==> src/rtl/calc_display.sv <==
`default_nettype none
// ============================================================================
// Module      : calc_display
// Description : Frame-buffered 8-digit BCD capture with multiplexed
//               active-low seven-segment scan, error and busy indication.
// Revision    : 1.0 - initial release
// ============================================================================
module calc_display #(
    parameter int REFRESH_CNT = 100000,
    parameter int CNT_W       = 17
) (
    input  logic       clock,
    input  logic       reset,
    input  logic [1:0] status,
    input  logic [3:0] data,
    input  logic [3:0] pos,
    output logic [7:0] a_n,
    output logic [7:0] seg_n
);

    localparam logic [1:0]       c_st_error = 2'b00;
    localparam logic [1:0]       c_st_busy  = 2'b01;
    localparam logic [1:0]       c_st_print = 2'b11;
    localparam logic [CNT_W-1:0] c_cnt_last = CNT_W'(REFRESH_CNT - 1);

    logic [7:0][3:0] r_shadow;
    logic [7:0][3:0] r_bank;
    logic [7:0]      r_mask;
    logic            r_err;
    logic [CNT_W-1:0] r_cnt;
    logic [2:0]      r_scan;
    logic [7:0]      r_an;
    logic [7:0]      r_seg;

    logic       w_capture;
    logic       w_commit;
    logic [3:0] w_pos_m1;
    logic [2:0] w_idx;
    logic [7:0] w_mask_nxt;
    logic [3:0] w_digit;
    logic       w_lead_zero;
    logic [7:0] w_glyph;
    logic [7:0] w_seg_nxt;

    assign w_capture = (status == c_st_print) && (pos >= 4'd1) && (pos <= 4'd8);
    assign w_commit  = (r_mask == 8'hFF);
    assign w_pos_m1  = pos - 4'd1;
    assign w_idx     = w_pos_m1[2:0];

    // A commit or any non-printing status drops the partial mask; a capture
    // landing in the commit cycle starts the next frame's mask afresh.
    always_comb begin
        w_mask_nxt = (w_commit || (status != c_st_print)) ? 8'h00 : r_mask;
        if (w_capture) begin
            w_mask_nxt[w_idx] = 1'b1;
        end
    end

    always_ff @(posedge clock or negedge reset) begin
        if (!reset) begin
            r_shadow <= '0;
            r_bank   <= '0;
            r_mask   <= '0;
        end else begin
            if (w_commit) begin
                r_bank <= r_shadow;
            end
            if (w_capture) begin
                r_shadow[w_idx] <= data;
            end
            r_mask <= w_mask_nxt;
        end
    end

    always_ff @(posedge clock or negedge reset) begin
        if (!reset) begin
            r_err <= 1'b0;
        end else if (status == c_st_error) begin
            r_err <= 1'b1;
        end else if (w_commit) begin
            r_err <= 1'b0;
        end
    end

    always_ff @(posedge clock or negedge reset) begin
        if (!reset) begin
            r_cnt  <= '0;
            r_scan <= 3'd0;
        end else if (r_cnt == c_cnt_last) begin
            r_cnt  <= '0;
            r_scan <= r_scan + 3'd1;
        end else begin
            r_cnt <= r_cnt + 1'b1;
        end
    end

    always_comb begin
        w_digit     = r_bank[r_scan];
        w_lead_zero = (r_scan != 3'd0);
        for (int j = 0; j < 8; j++) begin
            if ((3'(j) >= r_scan) && (r_bank[j] != 4'd0)) begin
                w_lead_zero = 1'b0;
            end
        end
        case (w_digit)
            4'd0:    w_glyph = 8'hC0;
            4'd1:    w_glyph = 8'hF9;
            4'd2:    w_glyph = 8'hA4;
            4'd3:    w_glyph = 8'hB0;
            4'd4:    w_glyph = 8'h99;
            4'd5:    w_glyph = 8'h92;
            4'd6:    w_glyph = 8'h82;
            4'd7:    w_glyph = 8'hF8;
            4'd8:    w_glyph = 8'h80;
            4'd9:    w_glyph = 8'h90;
            default: w_glyph = 8'hBF;
        endcase
        if (r_err) begin
            case (r_scan)
                3'd2:       w_seg_nxt = 8'h86;
                3'd1, 3'd0: w_seg_nxt = 8'hAF;
                default:    w_seg_nxt = 8'hFF;
            endcase
        end else if (w_lead_zero) begin
            w_seg_nxt = 8'hFF;
        end else begin
            w_seg_nxt = w_glyph;
        end
        if (!r_err && (status == c_st_busy) && (r_scan == 3'd0)) begin
            w_seg_nxt[7] = 1'b0;
        end
    end

    always_ff @(posedge clock or negedge reset) begin
        if (!reset) begin
            r_an  <= 8'hFF;
            r_seg <= 8'hFF;
        end else begin
            r_an  <= ~(8'd1 << r_scan);
            r_seg <= w_seg_nxt;
        end
    end

    assign a_n   = r_an;
    assign seg_n = r_seg;

endmodule
`default_nettype wire

==> config.mk <==
export PLATFORM = asap7
export DESIGN_NAME = calc_display
export DESIGN_NICKNAME = d
export VERILOG_FILES = /design/src/rtl/calc_display.sv
export SDC_FILE = /design/constraint.sdc
export NUM_CORES = 1
export LEC_CHECK = 0
export ABC_AREA = 1
export BUFFER_PORTS_ARGS = -buffer_cell BUFx2_ASAP7_75t_R
export CORE_MARGIN = 1
export CORE_UTILIZATION = 56
export CORNER = WC
export CTS_BUF_LIST = BUFx16f_ASAP7_75t_R
export CTS_CLUSTER_DIAMETER = 50
export DETAILED_ROUTE_END_ITERATION = 8
export GPL_TIMING_DRIVEN = 0
export PLACE_DENSITY = 0.78
export SYNTH_ARGS = -nofsm -noshare
export SYNTH_HDL_FRONTEND = slang
export SYNTH_SLANG_ARGS = --single-unit
==> constraint.sdc <==
# times in ps, capacitances in fF
create_clock -name clock -period 390 [get_ports clock]
set_clock_uncertainty 5 [all_clocks]
set_input_delay 19.5 -clock clock [delete_from_list [all_inputs] [get_ports clock]]
set_output_delay 19.5 -clock clock [all_outputs]
set_load 1 [all_outputs]
After elaboration in Yosys (flattened, before gate mapping)
Memories as Yosys holds them, arrays and structs flattened.
Index checks and enable logic that the tools add are counted.
Widths: inputs -> output; s select.
{"block": "totals", "output_inout_bits": 16, "mem_bits_ro": 112, "n_memories": 1, "word_cells": 99, "in_bits": 12, "register_bits": 109}
{"name": "(no name shown)", "depth": 16, "word_bits": 7, "rd": 1, "rd_clocked_by_memory_dff": 0, "write_ports": 0, "line_no": "105", "source": "case (w_digit)"}
{"block": "classes", "bitwise": 2, "shift": 1, "reduce_logical": 27, "eq_ne": 7, "add_sub_neg": 3, "n_lt_le_gt_ge": 12, "muxes": 24}
{"cell": "$bwmux 32", "n": 1}
{"cell": "$mux 8", "n": 4}
{"cell": "$reduce_bool 4->1", "n": 8}
{"cell": "$add 17x1->17 const B", "n": 1}
{"cell": "$eq 17x17->1 const B", "n": 1}
{"cell": "$mux 17", "n": 1}
{"cell": "$pmux 7 s2", "n": 1}
{"cell": "$bmux 4 s3", "n": 1}
{"cell": "$demux 4 s3", "n": 1}
{"cell": "$logic_and 1x1->1", "n": 12}
{"cell": "$mux 1", "n": 12}
{"cell": "$ge 3x3->1 const A", "n": 3}
{"cell": "$eq 8x8->1 const B", "n": 1}
{"cell": "$lt 3x4->1 const B", "n": 2}
{"cell": "$mux 4", "n": 2}
{"cell": "$not 8->8", "n": 1}
{"cell": "$or 8x8->8", "n": 1}
{"cell": "$shl 1x3->8 const A", "n": 1}
{"cell": "$ge 1x3->1 const A", "n": 2}
{"cell": "$ge 2x3->1 const A", "n": 2}
{"cell": "$ge 4x1->1 const B", "n": 1}
{"cell": "$le 4x4->1 const B", "n": 1}
{"cell": "$add 3x1->3 const B", "n": 1}
{"cell": "$demux 1 s3", "n": 1}
{"cell": "14 further kinds", "n": 14}

Depth between registers and ports, before layout
Gate-level depths: netlist of the first run.
{"block": "logic_depth", "depth_word": 13, "depth_mapped": 11, "depth_no_buf": 10}

Worst setup path after synthesis of the first run
Ideal clock, no wire load.
{"block": "synth_timing", "kind": "register to register", "from": "register r_cnt[0]", "to": "register r_cnt[12]", "period_less_slack_ps": 425.2, "path_buffers": 0, "path_slack_ps": -35.2, "arrival_time_ps": 385.9, "setup_ps": 34.3, "path_stages_with_launch": 9, "t_required_ps": 350.7, "path_cell_list": "DFFASRHQNx1 > NOR2x2 > INVx1 > NOR2x1 > NAND3x1 > NOR2x2 > NAND2x1 > NOR2x1 > XOR2x2"}
{"block": "synth_between", "elab_chain_len": 2, "elab_cells_between_ends": 3, "cone_classes": "add/sub: 1; eq/ne: 1; mux: 1"}
{"item": "from (decl)", "line_no": "30", "source": "logic [CNT_W-1:0] r_cnt;"}
{"item": "from (signal assigned)", "line_no": "93", "source": "r_cnt <= r_cnt + 1'b1;"}
{"item": "$add 17x1->17 / $eq 17x17->1 (equally long branches)", "line_no": "93, 89"}
{"item": "$mux 17 (*)", "line_no": "89", "source": "end else if (r_cnt == c_cnt_last) begin"}
Every way passes the cells marked *; elsewhere a longest branch is shown, timed or not.
A chain may end at the register's enable or synchronous reset.

Worst setup path in the final report of the first run
{"block": "layout_timing", "from": "register r_scan[0]", "to": "register r_seg[2] (netlist: seg_n[2])"}
{"block": "layout_between", "elab_chain_len": 12, "elab_cells_between_ends": 28, "cone_classes": "order compare: 7; mux: 12; reduce/logical: 8; memory: 1"}
{"item": "from (decl)", "line_no": "31", "source": "logic [2:0] r_scan;"}
{"item": "from (signal assigned)", "line_no": "91", "source": "r_scan <= r_scan + 3'd1;"}
{"item": "$ge 1x3->1", "line_no": "101", "source": "if ((3'(j) >= r_scan) && (r_bank[j] != 4'd0)) begin"}
{"item": "$logic_and 1x1->1", "line_no": "101"}
{"item": "$mux 1 (8 in series)", "line_no": "101"}
{"item": "$mux 8 (*)", "line_no": "124", "source": "end else if (w_lead_zero) begin"}
{"item": "$mux 8 (*)", "line_no": "118", "source": "if (r_err) begin"}
{"item": "via w_seg_nxt[2]", "line_no": "43", "source": "logic [7:0] w_seg_nxt;"}
{"item": "to (signal assigned)", "line_no": "140", "source": "r_seg <= w_seg_nxt;"}
{"item": "to (decl)", "line_no": "33", "source": "logic [7:0] r_seg;"}
The timed path passes the listed nets; every way through them passes the cells marked *. The select of a mux whose other input is x is not followed.

==> results of run 1 <==
==> report_power, final <==
part,internal (mW),leakage (nW),total (mW),switching [mW]
combinational,0.0172,950,0.0470,0.0289
clock,0.132,73.4,0.233,0.102
sequential,0.194,231,0.199,0.00530
==> routing by layer <==
metal  vias to the layer above  part of all wire
M1                        2146                 -
M2                        3094              0.37
M3                         325              0.51
M4                          24              0.10
M5                           0             0.016
M6                           0                 0
M7                           -                 0
==> area by class of cell <==
class	count	area, um2	area share
Multi-Input combinational cell	355	36.74	0.3541
Timing Repair Buffer	77	6.896	0.06647
Buffer	24	2.960	0.02853
Tap cell	90	2.624	0.02530
Sequential cell	109	41.32	0.3983
Clock buffer	9	2.887	0.02782
Clock inverter	7	0.8311	0.008010
Inverter	103	4.724	0.04553
Tie cell	109	4.768	0.04595
==> state kept, by name (all words and copies together) (netlist names) <==
signal / cells
r_bank: 32
seg_n: 8
r_scan: 3
r_shadow: 32
r_mask: 8
r_err: 1
r_cnt: 17
a_n: 8
==> worst paths after layout <==
check / start / endpoint / slack (ps) / cells past startpoint
setup / recovery: r_scan[0] / seg_n[2] / -53 / 10
hold / removal: reset / seg_n[5] / 0.3 / 3
setup reg to reg: r_scan[0] / seg_n[2] / -53 / 10
hold reg to reg: r_mask[4] / r_mask[4] / 78 / 1
max in group asynchronous: reset / seg_n[2] / 256 / 3
min in group clock: data[3] / r_shadow[31] / 6 / 3
==> kinds of logic (layout without fill, tap and decap cells) <==
kind of cell | Yosys count | count (layout) | share of synthesized area
other cells | 1 | 109 | 0.0005172
simple gates | 209 | 209 | 0.2367
buf+inv | 128 | 220 | 0.08862
xor+xnor | 11 | 11 | 0.02086
compound gates | 135 | 135 | 0.1647
flops | 109 | 109 | 0.4886
==> worst min-delay path, cell delays in order <==
cell,delay [ps]
BUFx2,19
BUFx5,33
BUFx16f,36
==> per-stage QoR <==
step	util	area, um2	TNS (ps)	worst slack (ps)
2_1_floorplan	-	89.46	-233.9	-31.49
3_3_place_gp	0.6315	94.06	-1870	-78.94
3_5_place_dp	0.6369	94.86	-871.8	-58.47
4_1_cts	0.6884	102.5	-316.7	-51.49
5_1_grt	0.6966	103.8	-612.1	-66.03
6_report	0.6966	103.8	-440.9	-52.53
==> cell usage in the layout, fill, tap and decap left out, types with 10 or more instances in the layout <==
cell type	n
AO21x1	64
OAI21x1	39
INVx1	96
BUFx3	12
AOI21x1	29
XOR2x2	11
BUFx16f	10
BUFx2	70
TIEHIx1	109
OR3x1	13
NOR2x1	93
NAND2x1	31
NOR2x2	10
DFFASRHQNx1	109
==> timing repair <==
action | CTS | global route
resized for setup | 24 | 12
hold buffers | 10 | 0
setup buffers | 27 | 8
pin swaps | 17 | 17
cloned | 3 | 0
setup endpoints to repair | 52 | 20
endpoints found under the hold margin | 28 | 0
==> key figures, run 1 <==
Final layout
  – Layout cell share with drive strength beyond 1: 0.2219
  – ANT cells: 0
  – Fin cells: slightly below 900
  – Nets: 800
  – Fillers: between 700 and 800
  – P&R area growth vs syn: 22.69%

Yosys
  – Synth Register Bits: 109
  – Post-Syn Instances: 593
  – Asr flop ratio synth: 1.000
  – Synth area leaders: DFFASRHQNx1 (49%), NOR2x1 (10%), AO21x1 (6.6%), OAI21x1 (5.4%), INVx1 (5.2%)
  – Netlist cell types: 34
  – Avg Synthesized Cell Area: between 0.1 and 0.15 um2
  – Mapped Area: 84.56 um2
  – Dominant cell type by area after synthesis: DFFASRHQNx1
  – Yosys warns: 1
  – Top-count cell post-synth: DFFASRHQNx1
  – Most instantiated cells after synthesis: DFFASRHQNx1 (109), INVx1 (101), NOR2x1 (98), AO21x1 (64), OAI21x1 (39)
  – Sequential share of the synthesized area: 0.4886
  – Top-area cell type share of the netlist area: 0.4886
  – Top FF cell, synth: DFFASRHQNx1

Setup path
  – Crit path cell chain: BUFx12 -> BUFx12f -> NOR2x2 -> OAI21x1 -> INVx1 -> OAI21x1 -> NAND2x2 -> BUFx6f -> OR3x1 -> NAND2x2
  – Slowest cell on the critical path: DFFASRHQNx1
  – Worst setup EP type: flip-flop
  – Max incr delay on CP: 92 ps
  – Crit path launch type: flip-flop
  – Data required time of the worst path: 418 ps
  – CP delay by family, top: buffers and inverters
  – Kind of critical path: reg2reg
  – Crit path DAT: about 470 ps
  – WP buf/inv: 4
  – Worst Path Max Fanout: 6

STA
  – Tmin final: between 400 and 500 ps
  – Hold Violations, Final: 0
  – Worst setup slack after layout: -52.53 ps
  – Peak Freq: about 2300 MHz
  – Slew HR: 0.4810
  – Fin Hold WS: 0.2593 ps
  – Final Max Tran Viols: 0
  – Final setup viols: 14
  – Fin crit share: 1.135
  – Unrepaired setup endpoints after global routing: yes
  – Worst slew pin tran: ~170 ps

Global route
  – M3 Use GR: 0.1923
  – GR Util M2: 0.2286
  – Largest net degree at the start of global routing: 53
  – M4 Usage GRT: 0.02275
  – GRT Total Usage: 0.09556
  – Grt total ovfl: 0
  – Vias in the first global route: approximately 5.2k
  – Global routing's busiest layer: M2
  – First-pass GRT wire length: around 2500 um

Routing
  – DR vias/cell: ~6.3
  – DRC viols: 0
  – M2 Wirelength: between 500 and 600 um
  – First DRT Iteration DRCs: between 100 and 150
  – DR pass1 iterations: 3
  – M3 wire length: just under 800 um
  – Vias post-DR: 5,589
  – Total Wirelength: approximately 1500 um
  – Post-DRT Antenna Nets: 0
  – Avg WL per Cell: ~1.7 um
  – M4 routed WL: between 150 and 200 um

Power
  – PwrDens: between 4000 and 5000 nW/um2
  – Peak supply drop: 2290 uV
  – Tot Pwr: 0.4793 mW
  – P_leak: 1254 nW

CTS
  – CTS tree: built
  – Clock buffer count from CTS: 9
  – Clk Latency, worst-skew pair: roughly 68 ps
  – Clock Root Buffer: BUFx16f
  – CTS max path bufs: 2
  – Clock sink total: ~110
  – H-tree levels: 3
  – Reg clk slew, reported paths: approximately 19 ps

Status
  – Failing checks: negative setup slack
  – Outcome: finished, violations left

Placement
  – IO buf count: 27
  – Detailed placer's ending HPWL: approximately 1100 um
  – DP Cell Count: between 800 and 900
  – RePlAce Congestion: 0.5651

Die
  – # rows: 45
  – IO Pins: 28
  – Die extent in y: about 14 um
  – Total Die Area: between 200 and 250 um2
  – Die W: 14.29 um
  – Initial Utilization: 0.5678
  – Core area: 148.9 um2

Flow run
  – Max Cap Viol: 0

Hold path
  – Worst min path class: in2async
Note: power is estimated with default switching activity, not from simulation.
==> run 2: changes to the inputs <==
MAX_ROUTING_LAYER = M5   (was default)
==> run 2 against run 1 <==
Against the previous run:
- the run still ends with negative setup slack unresolved
- largest cell class unchanged
- via count about the same
- fmax increased by 0.50%
- critical endpoint unchanged
- non-clock buffer count unchanged
==> key figures, run 2 (same netlist as run 1, synthesis figures left out) <==
Setup path
  – Crit path DAT: 468 ps
  – CP Launch Point: r_scan[0]
  – Max incr delay on CP: 92 ps
  – Worst Path Max Fanout: 6
  – Slowest cell on the critical path: DFFASRHQNx1
  – Crit path cell chain: BUFx12 -> BUFx12f -> NOR2x2 -> OAI21x1 -> INVx1 -> OAI21x1 -> NAND2x2 -> BUFx6f -> OR3x1 -> NAND2x2
  – Data required time of the worst path: about 420 ps
  – Crit path launch type: flip-flop
  – R2R depth: 10
  – Crit Reg-Reg Startpoint: r_scan[0]
  – Kind of critical path: reg2reg
  – RR Endpoint: seg_n[2]
  – R2r setup slk: -50 ps
  – Worst setup EP type: flip-flop

Routing
  – DR pass1 iterations: 3
  – DR vias/cell: 6.328
  – First DRT Iteration DRCs: ~150
  – Post-DRT Antenna Nets: 0
  – Total Wirelength: ~1500 um
  – Avg WL per Cell: roughly 1.7 um
  – DRC viols: 0
  – Vias post-DR: 5,588

STA
  – Fin crit share: 1.129
  – Fin Hold WS: 0.3915 ps
  – Hold Violations, Final: 0
  – Worst setup slack after layout: -50.34 ps
  – Final Max Tran Viols: 0
  – Peak Freq: between 2000 and 2500 MHz
  – Worst slew pin tran: between 150 and 200 ps
  – Unrepaired setup endpoints after global routing: yes
  – Slew HR: 0.4849
  – Final setup viols: 14
  – Tmin final: between 400 and 500 ps

Hold path
  – Worst min path class: in2async

CTS
  – Clock sink total: between 100 and 150
  – H-tree levels: 3
  – Clock buffer count from CTS: 9
  – Clk Latency, worst-skew pair: 71 ps
  – Reg clk slew, reported paths: roughly 18 ps
  – Clock Root Buffer: BUFx16f
  – CTS max path bufs: 2
  – CTS tree: built

Placement
  – RePlAce Congestion: between 0.6 and 0.7
  – DP Cell Count: 820
  – Detailed placer's ending HPWL: ~1100 um
  – IO buf count: 27

Die
  – Die W: ~14 um
  – Initial Utilization: 0.5678
  – Core area: 148.9 um2
  – IO Pins: 28
  – # rows: 45
  – Die extent in y: approximately 14 um
  – Total Die Area: 204.1 um2

Power
  – Pint: approximately 0.34 mW
  – Peak supply drop: 2294 uV
  – PwrDens: around 4600 nW/um2
  – Sequential power share: 0.415
  – Logic gate share of total power: 0.098
  – Sw Ratio: 0.2831
  – P_leak: 1251 nW
  – Clock Power Share: 0.486
  – P_sw: around 0.14 mW

Final layout
  – Fin cells: just under 900
  – ANT cells: 0
  – Biggest regs: r_bank x32, r_shadow x32, r_cnt x17
  – P&R area growth vs syn: 22.62%
  – Fillers: roughly 730
  – Nets: 800
  – Layout cell share with drive strength beyond 1: 0.2207
  – Most frequent cells in the layout: DFFASRHQNx1 (109), TIEHIx1 (109), INVx1 (97)

Flow run
  – Max Cap Viol: 0

Global route
  – GRT Total Usage: 0.1244
  – Grt total ovfl: 0
  – Largest net degree at the start of global routing: 53
  – First-pass GRT wire length: ~2500 um
  – Vias in the first global route: a little over 5k

Status
  – Failing checks: negative setup slack
  – Outcome: finished, violations left
run 2: per-stage QoR:
stage / cell area, um2 / TNS [ps] / setup slack [ps] / total power, mW / util
floorplan: 89.46 / -233.9 / -31.49 / 0.2335 / -
global placement: 94.06 / -1873 / -79.05 / 0.2446 / 0.6315
detailed placement: 94.86 / -874.3 / -58.55 / 0.2474 / 0.6369
CTS: 102.5 / -317.7 / -51.63 / 0.4808 / 0.6884
global route: 103.7 / -609.9 / -66.05 / 0.4931 / 0.6962
finish: 103.7 / -431.2 / -50.34 / 0.4790 / 0.6962
run 2: cell type report:
class	count	area (um2)	area share
Clock buffer	9	2.887	0.02784
Sequential cell	109	41.32	0.3985
Inverter	103	4.709	0.04542
Buffer	24	2.916	0.02812
Tie cell	109	4.768	0.04598
Clock inverter	7	0.8311	0.008015
Timing Repair Buffer	77	6.896	0.06651
Multi-Input combinational cell	355	36.74	0.3543
Tap cell	90	2.624	0.02531
run 2: critical path: cells and delay by family, from the launching register on:
family	cells	cell delay [ps]
simple gates	4	113
buf+inv	4	133
compound gates	2	58
flops	1	92
run 2: what timing repair did:
item                       CTS  global route
resized for setup           24             9
hold buffers                10             0
setup buffers               27             8
hold endpoints to repair    28             0
cloned                       3             0
setup endpoints to repair   52            19
pin swaps                   17            17
run 2: power by group through the flow:
stage / combinational [mW] / sequential, mW / clock [mW]
final: 0.0470 / 0.199 / 0.233
after floorplan: 0.0317 / 0.202 / 0
after global routing: 0.0502 / 0.200 / 0.243
after detailed placement: 0.0449 / 0.202 / 0
after CTS: 0.0465 / 0.199 / 0.235
after global placement: 0.0422 / 0.202 / 0
run 2: how the worst max path moves through the flow:
| stage | end | slack (ps) | cells past startpoint |
|---|---|---|---|
| detailed placement | seg_n[5] | -59 | 9 |
| global placement | seg_n[7] | -79 | 1 |
| finish | seg_n[2] | -50 | 10 |
| CTS | seg_n[0] | -52 | 11 |
| global route | seg_n[0] | -66 | 11 |
| floorplan | r_cnt[12] | -31 | 8 |
run 2: metal layers:
layer / routed length, um / vias to the layer above / share of wire / GRT usage
M1: - / 2146 / - / -
M2: 569 / 3084 / 0.37 / 0.2297
M3: 793 / 336 / 0.51 / 0.1927
M4: 155 / 22 / 0.10 / 0.02141
M5: 25 / 0 / 0.016 / 0.02312
M6: 0 / 0 / 0 / -
M7: 0 / - / 0 / -
==> run 3: changes to the inputs <==
ABC_AREA = default   (was 1)
CORE_UTILIZATION = 55   (was 56)
CTS_CLUSTER_DIAMETER = default   (was 50)
==> run 3 against run 2 <==
Against the previous run:
- the run still ends with negative setup slack unresolved
- worst setup slack got worse by 110 ps
- design area fell by 8.9%
- clock-buffer cell count unchanged
- hold slack gained 2.2 ps
- die area down 8.0%
- critical path type unchanged
- largest cell class unchanged
- highest routed layer unchanged
==> key figures, run 3 <==
CTS
  – Clock Root Buffer: BUFx16f
  – CTS tree: built
  – CTS max path bufs: 2
  – Clock buffer count from CTS: 9
  – Clock sink total: 109
  – H-tree levels: 3
  – Reg clk slew, reported paths: ~18 ps
  – Clk Latency, worst-skew pair: between 60 and 70 ps

Final layout
  – Nets: about 670
  – Layout cell share with drive strength beyond 1: 0.3581
  – ANT cells: 0
  – Util after Layout: 0.6978
  – Fillers: roughly 700
  – P&R area growth vs syn: 25.43%
  – Most frequent cells in the layout: DFFASRHQNx1 (109), TIEHIx1 (109), BUFx2 (65)
  – Biggest regs: r_bank x32, r_shadow x32, r_cnt x17

Power
  – Peak supply drop: between 3000 and 4000 uV
  – P_leak: 1196 nW
  – PwrDens: around 5200 nW/um2

Global route
  – GRT Total Usage: 0.1159
  – Grt total ovfl: 0
  – M4 Usage GRT: 0.02976
  – Global routing's busiest layer: M2
  – Largest net degree at the start of global routing: 42
  – Vias in the first global route: between 4k and 5k
  – M3 Use GR: 0.1862
  – First-pass GRT wire length: 2170 um
  – GR Util M2: 0.1950

STA
  – Slew HR: 0.5740
  – Unrepaired setup endpoints after global routing: yes
  – Final Max Tran Viols: 0
  – Peak Freq: about 1800 MHz
  – Hold Violations, Final: 0
  – Tmin final: 548.5 ps
  – Worst setup slack after layout: -158.5 ps
  – Worst slew pin tran: ~140 ps
  – Fin crit share: 1.406
  – Final setup viols: 21
  – Fin Hold WS: 2.640 ps

Yosys
  – Yosys warns: 1
  – Synth Register Bits: about 110
  – Sequential share of the synthesized area: 0.5485
  – Avg Synthesized Cell Area: approximately 0.16 um2
  – Top-count cell post-synth: DFFASRHQNx1
  – Synth area leaders: DFFASRHQNx1 (55%), NAND2x1 (7.3%), AOI21x1 (5.9%), OA21x2 (5.3%), AND2x2 (4.9%)
  – Netlist cell types: 29
  – Dominant cell type by area after synthesis: DFFASRHQNx1
  – Asr flop ratio synth: 1.000
  – Top-area cell type share of the netlist area: 0.5485
  – Top FF cell, synth: DFFASRHQNx1
  – Mapped Area: about 75 um2
  – Most instantiated cells after synthesis: DFFASRHQNx1 (109), NAND2x1 (63), AND2x2 (42), OA21x2 (39), AOI21x1 (38)
  – Post-Syn Instances: 464

Setup path
  – Crit path launch type: flip-flop
  – Worst Path Max Fanout: 2
  – Kind of critical path: reg2reg
  – R2R depth: 7
  – Worst setup EP type: flip-flop
  – Crit path DAT: between 500 and 600 ps
  – R2r setup slk: -158 ps
  – Crit Reg-Reg Startpoint: r_cnt[4]
  – RR Endpoint: r_cnt[16]
  – Data required time of the worst path: between 400 and 500 ps

Placement
  – Pre-CTS setup slack: -251.5 ps
  – RePlAce Congestion: between 0.6 and 0.7
  – Detailed placer's ending HPWL: ~920 um
  – IO buf count: 27

Hold path
  – Min-delay src: data[2]
  – Hold path endpoint: r_shadow[6]
  – Worst min path class: in2reg
  – WHS Path Cells: 2

Routing
  – Vias post-DR: 4,772
  – M4 routed WL: about 89 um
  – M2 Wirelength: between 400 and 500 um
  – First DRT Iteration DRCs: ~110
  – DRC viols: 0
  – M3 wire length: between 600 and 700 um
  – DR pass1 iterations: 4
  – DR vias/cell: 6.405
  – Post-DRT Antenna Nets: 0
  – Avg WL per Cell: around 1.7 um
  – Total Wirelength: between 1000 and 1500 um

Die
  – Initial Utilization: 0.5563
  – Die W: 13.70 um
  – Total Die Area: ~190 um2
  – Core area: about 140 um2
  – Die extent in y: ~14 um
  – # rows: 43
  – IO Pins: 28

Status
  – Outcome: finished, violations left
  – Failing checks: negative setup slack

Flow run
  – Max Cap Viol: 0
[run 3: layer usage]
| layer | vias up | part of all wire |
|---|---|---|
| M5 | 0 | 0.024 |
| M3 | 244 | 0.54 |
| M7 | - | 0 |
| M4 | 33 | 0.069 |
| M1 | 1830 | - |
| M6 | 0 | 0 |
| M2 | 2665 | 0.37 |
[run 3: worst max-delay path by stage]
stage	startpoint	endpoint	slack [ps]	cells past startpoint
after floorplan	r_cnt[1]	r_cnt[16]	-218	8
after global placement	r_cnt[1]	r_cnt[16]	-249	8
after detailed placement	r_cnt[1]	r_cnt[16]	-251	8
after CTS	r_cnt[0]	r_cnt[16]	-173	8
after global routing	r_cnt[4]	r_cnt[16]	-175	7
final	r_cnt[4]	r_cnt[16]	-158	7
[run 3: worst max-delay path: stages, from the launching register on]
cell	delay, ps
DFFASRHQNx1	93
OR5x1	89
OR4x1	62
OR5x1	79
OR3x1	52
OR3x1	54
XOR2x2	53
AND2x4	26
[run 3: report_power, final]
part           leakage [nW]  switching, mW  internal [mW]
clock network          70.6         0.0954          0.129
logic                   874         0.0229         0.0239
registers               251         0.0108          0.205
total                  1200          0.129          0.358
[run 3: cells by family after synthesis]
group,synth area share
xor gates and xnor gates,0.02342
and+or+nand+nor,0.1943
AOI/OAI and AO/OA,0.1891
other,0.0005806
DFF,0.5485
buffers and inverters,0.04413
[run 3: layout make-up]
type                    instances  area, um2  share of cell area
flip-flops and latches        109      41.32              0.4373
multi-input cells             296      31.20              0.3302
repair buffers                 74      6.619             0.07005
tie cells                     109      4.768             0.05046
clock buffers                   9      2.887             0.03055
plain buffers                  25      2.785             0.02947
well taps                      86      2.508             0.02654
inverters                      31      1.516             0.01605
clock inverters                 6     0.8894            0.009412
[run 3: what timing repair did]
action / 4_1_cts / 5_1_grt
endpoints found under the setup margin: 34 / 31
hold endpoints to repair: 44 / 0
cloned: 3 / 0
gates resized for setup: 22 / 11
hold buffers: 8 / 0
pin swaps: 19 / 13
setup buffers: 30 / 5
[run 3: metrics by stage]
step | power, mW | cells | TNS (ps) | instance area (um2)
CTS | 0.4903 | 742 | -1834 | 94.00
global placement | 0.2628 | 685 | -3037 | 85.76
global route | 0.5021 | 745 | -2060 | 94.49
floorplan | 0.2514 | 572 | -1330 | 81.28
detailed placement | 0.2650 | 687 | -2005 | 86.44
finish | 0.4883 | 745 | -1746 | 94.49
